**config.mk**
```make
export PLATFORM = asap7
export DESIGN_NAME = scan_sequencer
export DESIGN_NICKNAME = d
export VERILOG_FILES = /design/src/rtl/scan_sequencer.sv
export SDC_FILE = /design/constraint.sdc
export NUM_CORES = 1
export LEC_CHECK = 0
export BUFFER_PORTS_ARGS = -buffer_cell BUFx2_ASAP7_75t_R
export CORE_MARGIN = 1.2
export CORE_UTILIZATION = 30
export CORNER = BC
export DETAILED_ROUTE_END_ITERATION = 7
export GPL_ROUTABILITY_DRIVEN = 1
export HOLD_SLACK_MARGIN = 12.0
export PLACE_DENSITY = 0.57
export SKIP_LAST_GASP = 1
export SLEW_MARGIN = 20
export SYNTH_ARGS = -nofsm -noshare
export SYNTH_HDL_FRONTEND = slang
export SYNTH_SLANG_ARGS = --single-unit
```
**constraint.sdc**
```tcl
# times in ps, capacitances in fF
create_clock -name clk -period 810 [get_ports clk]
set_input_delay 121.5 -clock clk [delete_from_list [all_inputs] [get_ports clk]]
set_output_delay 121.5 -clock clk [all_outputs]
set_load 10 [all_outputs]
```
**src/rtl/scan_sequencer.sv**
```systemverilog
// ============================================================================
//  Module      : scan_sequencer
//  Description : Steps a 3-to-8 decoder through the masked slots in ascending
//                order, holding each slot for a programmable dwell time.
//  Revision    : 1.0 - initial release
// ============================================================================
`default_nettype none

module scan_sequencer #(
    parameter int DWELL_W = 8
) (
    input  logic               clk,
    input  logic               rst,
    input  logic               start,
    input  logic               stop,
    input  logic [7:0]         mask,
    input  logic [DWELL_W-1:0] dwell,
    output logic               en,
    output logic [2:0]         sel,
    output logic               busy,
    output logic               frame_done
);

    localparam logic [0:0] ST_IDLE = 1'b0;
    localparam logic [0:0] ST_SCAN = 1'b1;

    localparam logic [DWELL_W-1:0] c_cnt_one  = {{(DWELL_W-1){1'b0}}, 1'b1};
    localparam logic [DWELL_W-1:0] c_cnt_zero = '0;

    logic [0:0]         r_state;
    logic [0:0]         w_state_nxt;
    logic [7:0]         r_mask_q;
    logic [DWELL_W-1:0] r_dwell_q;
    logic [DWELL_W-1:0] r_cnt;
    logic [2:0]         r_sel;

    logic               w_mask_nz;
    logic               w_start_ok;
    logic               w_slot_end;
    logic               w_frame_end;
    logic [2:0]         w_next_slot;
    logic [2:0]         w_first_slot;

    // Lowest set bit of a mask; only meaningful for a nonzero mask.
    function automatic logic [2:0] f_lowest(input logic [7:0] m);
        f_lowest = 3'd0;
        for (int i = 7; i >= 0; i--) begin
            if (m[i]) begin
                f_lowest = 3'(i);
            end
        end
    endfunction

    // Next set bit searching upward from cur+1 with wrap; offset 8 lands on
    // cur itself, which is how a single-bit mask re-enters its own slot.
    function automatic logic [2:0] f_next_slot(input logic [7:0] m,
                                               input logic [2:0] cur);
        logic [2:0] idx;
        logic       found;
        f_next_slot = cur;
        found       = 1'b0;
        for (int k = 1; k <= 8; k++) begin
            idx = cur + 3'(k);
            if (!found && m[idx]) begin
                f_next_slot = idx;
                found       = 1'b1;
            end
        end
    endfunction

    assign w_mask_nz    = |mask;
    assign w_first_slot = f_lowest(mask);
    assign w_next_slot  = f_next_slot(r_mask_q, r_sel);
    assign w_start_ok   = (r_state == ST_IDLE) && start && !stop && w_mask_nz;
    assign w_slot_end   = (r_state == ST_SCAN) && (r_cnt == r_dwell_q);
    assign w_frame_end  = w_slot_end && (w_next_slot <= r_sel);

    // State register
    always_ff @(posedge clk or posedge rst) begin
        if (rst) begin
            r_state <= ST_IDLE;
        end else begin
            r_state <= w_state_nxt;
        end
    end

    // Next-state logic
    always_comb begin
        w_state_nxt = r_state;
        case (r_state)
            ST_IDLE: begin
                if (w_start_ok) begin
                    w_state_nxt = ST_SCAN;
                end
            end
            ST_SCAN: begin
                if (stop) begin
                    w_state_nxt = ST_IDLE;
                end else if (w_frame_end && !w_mask_nz) begin
                    w_state_nxt = ST_IDLE;
                end
            end
            default: w_state_nxt = ST_IDLE;
        endcase
    end

    // Slot, dwell counter and latched mask/dwell
    always_ff @(posedge clk or posedge rst) begin
        if (rst) begin
            r_mask_q  <= 8'h00;
            r_dwell_q <= c_cnt_zero;
            r_cnt     <= c_cnt_zero;
            r_sel     <= 3'd0;
        end else if (stop) begin
            r_cnt <= c_cnt_zero;
            r_sel <= 3'd0;
        end else if (w_start_ok) begin
            r_mask_q  <= mask;
            r_dwell_q <= dwell;
            r_cnt     <= c_cnt_zero;
            r_sel     <= w_first_slot;
        end else if (r_state == ST_SCAN) begin
            if (w_slot_end) begin
                r_cnt     <= c_cnt_zero;
                r_dwell_q <= dwell;
                if (w_frame_end) begin
                    // A new frame picks up whatever mask is presented now.
                    r_mask_q <= mask;
                    r_sel    <= w_mask_nz ? w_first_slot : 3'd0;
                end else begin
                    r_sel <= w_next_slot;
                end
            end else begin
                r_cnt <= r_cnt + c_cnt_one;
            end
        end
    end

    // Output logic
    always_comb begin
        en         = (r_state == ST_SCAN);
        busy       = (r_state == ST_SCAN);
        sel        = r_sel;
        frame_done = w_frame_end;
    end

endmodule

`default_nettype wire
```
Word-level counts from Yosys, hierarchy flattened

Index checks and enable logic that the tools add are counted.

Bits of input ports: 20
Word-level logic and storage cells: 116
Register bits: 28
Output and inout port bits: 6

Bitwise gates (word level): 2
Equal/unequal tests: 1
Multiplexer cells: 60
Add/subtract/negate cells: 8
Reduce and logical (&&, ||, !) cells: 31
Order comparisons: 9

Operators with widths:

| operator              | count |
|---|---|
| $mux W8               | 11 |
| $mux W3               | 22 |
| $lt A3 B4 Y1 const B  | 8 |
| $bmux W1 S3           | 8 |
| $mux W1               | 18 |
| $logic_and A1 B1 Y1   | 13 |
| $add A3 B3 Y3 const B | 4 |
| $logic_not A1 Y1      | 9 |
| $add A8 B1 Y8 const B | 1 |
| $eq A8 B8 Y1          | 1 |
| $reduce_or A8 Y1      | 1 |
| $add A3 B2 Y3 const B | 2 |
| $reduce_bool A2 Y1    | 3 |
| $reduce_bool A3 Y1    | 2 |
| $reduce_and A4 Y1     | 1 |
| $add A3 B1 Y3 const B | 1 |
| $le A3 B3 Y1          | 1 |
| $reduce_and A3 Y1     | 1 |
| $not A1 Y1            | 2 |
| $pmux W1 S2           | 1 |
| $reduce_and A2 Y1     | 1 |

Longest topological paths before layout

Gate-level depths: netlist (run 1).

Depth in word-level cells: 32
Mapped depth: 13

Worst setup path before layout (run 1)

No wires, ideal clock.

Path type: flip-flop to output port
Start point: reg r_sel[2] (netlist: sel[2])
End point: out frame_done
Slack: 384.7 ps
Data required time: 688.5 ps
Buffers on the path: 1
Cell stages (with the launch flop): 11
Data arrival time: 303.8 ps
Cell sequence: DFFASRHQNx1 -> BUFx6f -> INVx2 -> XNOR2x2 -> OR3x1 -> AOI22x1 -> AND5x1 -> AO21x1 -> OA21x2 -> AO21x1 -> AOI211x1

Longest elaborated chain between the ends: 27
Elaborated cells between the ends (all ways): 54
Those cells by class: 7 x add/sub; 1 x order compare; 31 x mux; 15 x reduce/logical

Ends and longest elaborated chain:

| item                          | line | source |
|---|---|---|
| from (decl)                   | 35   | `logic [2:0] r_sel;` |
| from (signal assigned)        | 121  | `r_sel <= w_first_slot;` |
| from (signal assigned)        | 129  | `r_sel <= w_mask_nz ? w_first_slot : 3'd0;` |
| from (signal assigned)        | 131  | `r_sel <= w_next_slot;` |
| $add A3 B1 Y3                 | 63   | `idx = cur + 3'(k);` |
| $bmux W1 S3                   | 64   | `if (!found && m[idx]) begin` |
| $mux W1 (implied by the code) | 64   |  |
| $mux W1                       | 64   |  |
| $logic_not A1 Y1              | 64   |  |
| $logic_and A1 B1 Y1           | 64   |  |
| $mux W1                       | 64   |  |
| $logic_not A1 Y1              | 64   |  |
| (+11 left out)                | -    |  |
| $logic_not A1 Y1              | 64   |  |
| $logic_and A1 B1 Y1           | 64   |  |
| $mux W1                       | 64   |  |
| $logic_not A1 Y1              | 64   |  |
| $logic_and A1 B1 Y1           | 64   |  |
| $mux W3                       | 64   |  |
| $le A3 B3 Y1 *                | 76   | `assign w_frame_end = w_slot_end && (w_next_slot <= r_sel);` |
| $logic_and A1 B1 Y1 *         | 76   |  |
| to (decl)                     | 21   | `output logic frame_done` |

Every way passes the cells marked *; elsewhere a longest branch is shown, timed or not. The select of a mux whose other input is x is not followed.

Final worst setup path (run 1)

Start point: reg r_sel[1] (netlist: sel[1])
End point: out frame_done

The elaborated chain is that of the path after synthesis.

==> results_dict.tcl, run 1 <==
set metrics [dict create \
    wirelength_um 693 \
    clock_sinks 28 \
    cts_tree "built" \
    path_clk_slew_ps 22 \
    avgViaCountPerCell 6.69 \
    holdCritStartpoint "r_dwell_q[5]" \
    pre_cts_slack_ps 318 \
    yosys_most_used_dff "DFFASRHQNx1" \
    worst_setup_path_end_kind "primary output" \
    syn2layout_area_growth_pct 11.0 \
    required_ps 689 \
    avgSynthCellArea_sq_um 0.131 \
    path_delay_family "simple AND/OR/NAND/NOR gates" \
    ff2ff_path_depth 10 \
    design_area_sq_um 40.2 \
    nNetsFinal 339 \
    clock_path_buffers 2 \
    drt_pass1_iterations 3 \
    yosys-top-cells-area "DFFASRHQNx1 (29%), OA21x2 (7.9%), NAND2x1 (7.0%), OA211x2 (6.4%), OR3x1 (4.4%)" \
    row_count 40 \
    ant_nets 0 \
    fp.dieH_um 13.4 \
    drive_gt1_frac 0.390 \
    grt.overflow.total 0 \
    setup_violations 0 \
    fmax_mhz 1840 \
    rr_endpoint "r_mask_q[6]" \
    grt_pass1_wl_um 1110 \
    rr_startpoint "sel[1]" \
    ys_ff_latch 28 \
    finalHoldViolations 0 \
    rsz0062_at_grt "no" \
    hpwl_um 549 \
    synth-async-reset-ratio 1.00 \
    postCtsSetupBuffers 0 \
    finalSetupTns_ps 0 \
    critPathMaxFanout 29 \
    slew_violations 0 \
    die_x_um 13.4 \
    synth_top_area_frac 0.293 \
    tightest_slew_ps 177 \
    synth_commonest_cells "NAND2x1 (29), DFFASRHQNx1 (28), OA21x2 (28)" \
    grt_max_degree 30 \
    n_fill_cell 572 \
    p_per_area_nw_per_um2 5630 \
    cp_slowest_stage_delay_ps 111 \
    seq_area_frac_synth 0.293 \
    max-cap-violations 0 \
    grt_pass1_vias 2359 \
    hold_end "r_dwell_q[5]" \
    critPathBufInv 1 \
    syn_area_sq_um 36.2 \
    cp-start-kind "flip-flop" \
    cts.repair.resized 0 \
    initial_utilization 0.307 \
    synth_most_common_cell "NAND2x1" \
    crit_path_cell_trace "NOR2x1, XNOR2x2, OR3x1, AOI22x1, AND5x1, AO21x1, OA21x2, AND4x1, AOI211x1, BUFx2" \
    synth.distinct_cells 37 \
    regArea_sq_um 10.6 \
    cp_slowest_cell "DFFASRHQNx1" \
    syn_inst 277 \
    vdd_drop_max_uv 1140 \
    finalWorstSetupSlack_ps 266 \
    clock_skew_ps 2.83 \
    die_area_sq_um 179 \
    clock-root-buffer "BUFx4" \
    worstPathArrival_ps 422 \
    min_path_type "reg2reg" \
    vias 2663 \
    avgRoutedWirePerCell_um 1.74 \
    grtUsageTotal 0.0469 \
    ctsHtreeMaxLevel 1 \
    period_needed_ps 544 \
    io_buffers 25 \
    gp_congestion 0.555 \
    fin_crit_sh 0.671 \
    leakage_uw 0.0211 \
    status "finished, final reports clean" \
    drt_iter0_drc 72 \
    max_slew_margin 0.445 \
    insertedDiodeCount 0 \
    drc 0 \
    crit_type "reg2out" \
    num_io_pins 26 \
    multi_input_area_sq_um 22.7 \
    yosysWarningCount 1 \
    fin_util 0.341 \
    core_area_sq_um 118 \
    regToRegSetupSlack_ps 370 \
    cts_buffers 3 \
    clk_latency_ps 42 \
    placed_cell_area_sq_um 39.8 \
    ctsHoldBuffers 0 \
    holdPathStages 2 \
    synth_top_area_cell "DFFASRHQNx1" \
    power_uw 226 \
]
state kept, by name, summed over array words and instances, names as in the netlist:
| register | cells |
|---|---|
| r_cnt | 8 |
| sel | 3 |
| busy | 1 |
| r_dwell_q | 8 |
| r_mask_q | 8 |
placed cells by master (no fill, tap or decap), drive strengths merged, types with 3 or more instances in the layout:
cell type	instances
OA211	20
OR2	8
AOI22	3
NOR3	4
DFFASRHQN	28
AO21	9
OA31	4
OAI21	8
AOI21	4
AND2	12
TIEHI	28
OR4	15
OA21	28
NAND2	29
XOR2	6
AND3	15
OR3	20
INV	25
BUF	28
XNOR2	8
logic make-up (layout without fill, tap and decap cells):
family,count (synthesis),after routing,share of synthesized area
flip-flops,28,28,0.293
other,1,28,0.00121
AO/OA/AOI/OAI,85,85,0.281
AND/OR/NAND/NOR,110,110,0.284
buffers and inverters,39,53,0.0786
XOR/XNOR,14,14,0.0620
stage by stage:
| stage | std cells | hold slack, ps |
|---|---|---|
| global route | 398 | 52.6 |
| global placement | 394 | 49.9 |
| detailed placement | 394 | 50.1 |
| finish | 398 | 50.5 |
| floorplan | 304 | 48.2 |
| CTS | 398 | 50.7 |
power by group:
group / internal, uW / switching, uW / leakage (uW)
Clock: 9.68 / 16.3 / 0.000277
Sequential: 52.9 / 11.8 / 0.00316
Combinational: 68.0 / 67.4 / 0.0176
Total: 131 / 95.6 / 0.0211
worst min-delay path, stage by stage, from the launching register on:
cell,delay (ps)
DFFASRHQNx1,46
NAND2x1,7
OA21x2,12
worst max path at each step:
stage / start / endpoint / slack [ps] / cells after the start
final: sel[1] / frame_done / 266 / 10
after floorplan: sel[2] / frame_done / 385 / 10
after detailed placement: sel[1] / frame_done / 318 / 10
after global routing: sel[1] / frame_done / 251 / 10
after global placement: sel[1] / frame_done / 324 / 10
after CTS: sel[1] / frame_done / 269 / 10
metal layers:
layer,share of wire,track usage,wire length (um),up-vias
M1,-,-,-,1052
M2,0.44,0.114,305,1485
M3,0.47,0.0891,326,113
M4,0.062,0.0104,43,13
M5,0.026,0.0157,18,0
M6,0,0,0,0
M7,0,0,0,-
layout make-up:
type / instances / area share
multi-input combinational: 209 / 0.565
sequential: 28 / 0.264
tap: 80 / 0.0581
timing repair buffer: 25 / 0.0454
tie: 28 / 0.0305
inverter: 24 / 0.0276
clock buffer: 3 / 0.00762
clock inverter: 1 / 0.00181
Power figures use the tool's default switching activity.
==> inputs of run 2 (changes only) <==
--- a/config.mk
+++ b/config.mk
@@ -5,6 +5,7 @@
 export SDC_FILE = /design/constraint.sdc
 export NUM_CORES = 1
 export LEC_CHECK = 0
+export ABC_AREA = 1
 export BUFFER_PORTS_ARGS = -buffer_cell BUFx2_ASAP7_75t_R
 export CORE_MARGIN = 1.2
 export CORE_UTILIZATION = 30
==> constraint.sdc (replaced) <==
# times in ps, capacitances in fF
create_clock -name clk -period 530 [get_ports clk]
set_input_delay 79.5 -clock clk [delete_from_list [all_inputs] [get_ports clk]]
set_output_delay 79.5 -clock clk [all_outputs]
set_load 10 [all_outputs]
==> results_dict.tcl, run 2 <==
set metrics [dict create \
    crit_type "reg2out" \
    whs_ps 42.8 \
    initial_utilization 0.309 \
    syn2layout_area_growth_pct 12.6 \
    regArea_sq_um 10.6 \
    drive_gt1_frac 0.195 \
    dr_wl_m4_um 40 \
    fin_crit_sh 0.950 \
    die_x_um 14.3 \
    row_count 43 \
    worst_setup_path_end_kind "primary output" \
    synth_commonest_cells "NOR2x1 (59), INVx1 (49), NAND2x1 (45)" \
    cts.repair.resized 0 \
    swShare 0.586 \
    syn_inst 355 \
    gp_congestion 0.578 \
    wirelength_um 748 \
    drt_pass1_iterations 3 \
    yosys-top-cells-area "DFFASRHQNx1 (25%), NOR2x1 (12%), OAI21x1 (12%), NAND2x1 (9.3%), AOI21x1 (6.3%)" \
    avgSynthCellArea_sq_um 0.119 \
    synth_fa_ha_area_frac 0 \
    seqPwrFrac 0.145 \
    synth_top_area_frac 0.250 \
    worstPathArrival_ps 424 \
    leakage_uw 0.0254 \
    cp-start-kind "flip-flop" \
    grt.overflow.total 0 \
    ctsHtreeMaxLevel 1 \
    dr_wl_m3_um 365 \
    multi_input_area_sq_um 27.8 \
    required_ps 451 \
    nNetsFinal 431 \
    hpwl_um 635 \
    slew_violations 0 \
    fmax_mhz 1990 \
    grt_pass1_vias 2713 \
    status "finished, final reports clean" \
    ys_ff_latch 28 \
    power_frac_comb 0.806 \
    core_area_sq_um 137 \
    max-cap-violations 0 \
    setup_violations 0 \
    period_needed_ps 504 \
    seq_area_frac_synth 0.250 \
    yosysWarningCount 1 \
    path_clk_slew_ps 21 \
    synth_most_common_cell "NOR2x1" \
    wl_m2_um 327 \
    p_switching_uw 475 \
    critPathMaxFanout 11 \
    synth.distinct_cells 31 \
    final_common_cell "NOR2x1" \
    ant_nets 0 \
    finalHoldViolations 0 \
    yosys_most_used_dff "DFFASRHQNx1" \
    power_uw 811 \
    p_int_uw 336 \
    p_per_area_nw_per_um2 17000 \
    io_buffers 25 \
    grtUsageTotal 0.0461 \
    max_slew_margin 0.437 \
    num_io_pins 26 \
    synth_compound_area_frac 0.268 \
    drc 0 \
    avgViaCountPerCell 5.95 \
    grt_pass1_wl_um 1280 \
    clock_path_buffers 2 \
    clk_latency_ps 43 \
    fp.dieH_um 14.3 \
    reg_top3 "r_cnt x8, r_dwell_q x8, r_mask_q x8" \
    synth-async-reset-ratio 1.00 \
    rsz0062_at_grt "no" \
    drt_iter0_drc 30 \
    vdd_drop_max_uv 3630 \
    n_fill_cell 686 \
    die_area_sq_um 204 \
    avgRoutedWirePerCell_um 1.51 \
    top_layer "M5" \
    yosys.area_share.xor_xnor 0.0454 \
    cts_buffers 3 \
    clock_sinks 28 \
    cts_tree "built" \
    clock-root-buffer "BUFx4" \
    yosys.area_share.simple 0.343 \
    layout_common_cells "NOR2x1 (59), INVx1 (49), NAND2x1 (45)" \
    vias 2950 \
    clock_skew_ps 3.65 \
    clockPowerShare 0.049 \
    tightest_slew_ps 180 \
    min_path_type "reg2reg" \
    syn_area_sq_um 42.4 \
    finalSetupTns_ps 0 \
    grt_max_degree 29 \
    synth_top_area_cell "DFFASRHQNx1" \
    synth_comb_area_leader "simple AND/OR/NAND/NOR gates" \
    insertedDiodeCount 0 \
]
==> run 2: cell types whose count changed after synthesis, moves of 14 or more <==
cell | previous run | this run
OA211x2 | 20 | 1
NAND2x1 | 29 | 45
OR4x1 | 15 | 1
INVx1 | 21 | 49
OA21x2 | 28 | 5
OR3x1 | 18 | 0
NOR2x1 | 2 | 59
AO21x1 | 8 | 26
AOI21x1 | 4 | 23
OAI21x1 | 8 | 44
==> run 2: final timing paths <==
kind	from	slack [ps]	cells past startpoint	end
worst max-delay path	sel[1]	26	17	frame_done
worst min-delay path	r_mask_q[2]	43	1	r_mask_q[2]
worst max register to register	sel[1]	105	19	r_mask_q[3]
worst min register to register	r_mask_q[2]	43	1	r_mask_q[2]
max in group asynchronous	rst	422	2	r_cnt[4]
min in group asynchronous	rst	77	2	r_mask_q[3]
==> run 2: routing by layer <==
layer	up-vias	global-route usage
M5	0	0.0119
M6	0	0
M1	1218	-
M4	17	0.00590
M3	105	0.0893
M2	1610	0.116
M7	-	0
==> run 2: cell families after synthesis <==
family,count (synthesis)
other cells,1
buf+inv,64
compound gates,103
flops,28
xor+xnor,12
simple gates,147
==> run 2: critical path: stages (launching register included) <==
cell and delay, ps:
DFFASRHQNx1 79, AND2x2 34, NOR2x1 24, INVx1 23, OAI21x1 10, NAND2x1 17, NAND2x2 21, NOR2x1 21
INVx2 16, OAI21x1 11, AOI21x1 11, NOR2x1 10, OAI21x1 12, AOI21x1 13, INVx1 11, NAND2x1 8
AOI21x1 20, BUFx2 32
==> run 2: layout make-up <==
type	count	share of cell area
clock buffer	3	0.00641
multi-input combinational	262	0.583
sequential	28	0.222
timing repair buffer	34	0.0577
tie	28	0.0257
clock inverter	1	0.00153
inverter	54	0.0510
tap	86	0.0525
==> run 2: stage by stage <==
step                instances  worst slack [ps]  area [sq um]   util
floorplan                 382               128          43.6      -
global placement          487              69.6          46.8  0.341
detailed placement        488              67.4          47.0  0.342
CTS                       492              18.8          47.4  0.345
global route              496              6.68          47.7  0.348
finish                    496              26.5          47.7  0.348
==> run 2: power groups by stage <==
stage,Combinational [uW],Clock (uW),Sequential [uW]
2_1_floorplan,611,0,111
3_3_place_gp,645,0,124
3_5_place_dp,646,0,124
4_1_cts,647,41.1,122
5_1_grt,685,43.4,119
6_report,653,40.1,117
==> run 2: what timing repair did <==
action                                  in CTS  in global routing
hold buffers                                 0                  0
setup buffers                                0                  4
endpoints found under the hold margin        0                  0
endpoints found under the setup margin       0                  1
==> inputs of run 3 (changes only) <==
--- a/config.mk
+++ b/config.mk
@@ -8,12 +8,13 @@
 export ABC_AREA = 1
 export BUFFER_PORTS_ARGS = -buffer_cell BUFx2_ASAP7_75t_R
 export CORE_MARGIN = 1.2
-export CORE_UTILIZATION = 30
+export CORE_UTILIZATION = 51
 export CORNER = BC
 export DETAILED_ROUTE_END_ITERATION = 7
 export GPL_ROUTABILITY_DRIVEN = 1
 export HOLD_SLACK_MARGIN = 12.0
-export PLACE_DENSITY = 0.57
+export PLACE_DENSITY = 0.8
+export RECOVER_POWER = 100
 export SKIP_LAST_GASP = 1
 export SLEW_MARGIN = 20
 export SYNTH_ARGS = -nofsm -noshare
==> results_dict.tcl, run 3 (synthesis results as in run 2) <==
set metrics [dict create \
    die_area_sq_um 133 \
    cts.repair.resized 0 \
    postCtsSetupBuffers 0 \
    io_buffers 25 \
    initial_utilization 0.525 \
    clk_latency_ps 40 \
    core_area_sq_um 80.8 \
    setup_violations 0 \
    vdd_drop_max_uv 4000 \
    layout_common_cells "NOR2x1 (59), INVx1 (50), NAND2x1 (45)" \
    crit_type "reg2out" \
    critPathBufInv 4 \
    stdcell_count 470 \
    cp_slowest_stage_delay_ps 84 \
    cpMostUsedCell "NOR2x1" \
    cp-start-kind "flip-flop" \
    cts_tree "built" \
    ctsHoldBuffers 0 \
    ctsHtreeMaxLevel 1 \
    max_slew_margin 0.456 \
    clock_skew_ps 5.67 \
    ant_nets 0 \
    grt_max_degree 29 \
    final_common_cell "NOR2x1" \
    gp_congestion 0.603 \
    pre_cts_slack_ps 75.7 \
    n_fill_cell 432 \
    reg_top3 "r_cnt x8, r_dwell_q x8, r_mask_q x8" \
    drt_pass1_iterations 4 \
    max-cap-violations 0 \
    p_per_area_nw_per_um2 17100 \
    clock_path_buffers 2 \
    critPathMaxFanout 12 \
    power_uw 794 \
    leakage_uw 0.0244 \
    drc 0 \
    grt_pass1_wl_um 1190 \
    grt.overflow.total 0 \
    grtUsageTotal 0.0653 \
    row_count 33 \
    fp.dieH_um 11.5 \
    hpwl_um 595 \
    wirelength_um 698 \
    cts_buffers 3 \
    drive_gt1_frac 0.181 \
    fmax_mhz 1980 \
    worst_setup_path_end_kind "primary output" \
    period_needed_ps 504 \
    path_clk_slew_ps 33 \
    clock_sinks 28 \
    nNetsFinal 425 \
    min_path_type "reg2reg" \
    finalHoldViolations 0 \
    vias 2910 \
    slew_violations 0 \
    cp_slowest_cell "DFFASRHQNx1" \
    fin_crit_sh 0.951 \
    worstPathArrival_ps 424 \
    insertedDiodeCount 0 \
    drt_iter0_drc 66 \
    avgRoutedWirePerCell_um 1.49 \
    num_io_pins 26 \
    status "finished, final reports clean" \
    grt_pass1_vias 2751 \
    tightest_slew_ps 174 \
    crit_path_cell_trace "NOR2x1, NOR2x1, INVx1, OAI21x1, NAND2x1, NAND2x2, NOR2x1, INVx1, NAND3x1, INVx1, AOI21x1, NOR2x1, OAI21x1, NAND2x1, AOI21x1, BUFx2" \
    die_x_um 11.5 \
    dp.cells 466 \
    required_ps 451 \
    rsz0062_at_grt "no" \
    avgViaCountPerCell 6.19 \
    clock-root-buffer "BUFx2" \
    finalSetupTns_ps 0 \
    syn2layout_area_growth_pct 9.49 \
    path_delay_family "simple AND/OR/NAND/NOR gates" \
    finalWorstSetupSlack_ps 26.1 \
]
-- run 3: cell types whose count changed in the layout (fill, tap and decap cells not counted), sizes merged --
cell | previous run | this run
BUF | 37 | 31
-- run 3: path summary, 6_finish.rpt --
kind | depth (start not counted) | endpoint | slack (ps) | from
hold reg to reg | 1 | r_mask_q[2] | 43 | r_mask_q[2]
setup reg to reg | 19 | r_mask_q[5] | 87 | sel[1]
max in group asynchronous | 2 | sel[2] | 422 | rst
hold / removal | 1 | r_mask_q[2] | 43 | r_mask_q[2]
min in group asynchronous | 2 | busy | 80 | rst
setup / recovery | 16 | frame_done | 26 | sel[1]
-- run 3: stage by stage --
stage / hold slack [ps] / util / area [sq um]
2_1_floorplan: 40.4 / - / 43.6
3_3_place_gp: 42.3 / 0.570 / 46.1
3_5_place_dp: 42.7 / 0.573 / 46.3
4_1_cts: 43.4 / 0.576 / 46.6
5_1_grt: 44.8 / 0.574 / 46.4
6_report: 42.7 / 0.574 / 46.4
-- run 3: report_power, final --
| group | internal [uW] | switching [uW] | leakage (uW) | total (uW) |
|---|---|---|---|---|
| Clock | 8.95 | 24.7 | 0.000179 | 33.6 |
| Combinational | 227 | 413 | 0.0211 | 640 |
| Sequential | 89.9 | 30.7 | 0.00311 | 121 |
| Total | 326 | 468 | 0.0244 | 794 |
-- run 3: per-layer routing --
metal | vias up | global-route usage | routed length [um] | share of wire
M1 | 1206 | - | - | -
M2 | 1565 | 0.151 | 274 | 0.39
M3 | 118 | 0.134 | 354 | 0.51
M4 | 21 | 0.0116 | 48 | 0.069
M5 | 0 | 0.0200 | 22 | 0.032
M6 | 0 | 0 | 0 | 0
M7 | - | 0 | 0 | 0
-- run 3: layout make-up --
type,instances,area (sq um),area share
Tap cell,66,1.92,0.0415
Clock buffer,3,0.219,0.00471
Tie cell,28,1.22,0.0264
Clock inverter,1,0.0729,0.00157
Timing Repair Buffer,28,2.13,0.0459
Sequential cell,28,10.6,0.229
Multi-Input combinational cell,262,27.8,0.599
Inverter,54,2.42,0.0521
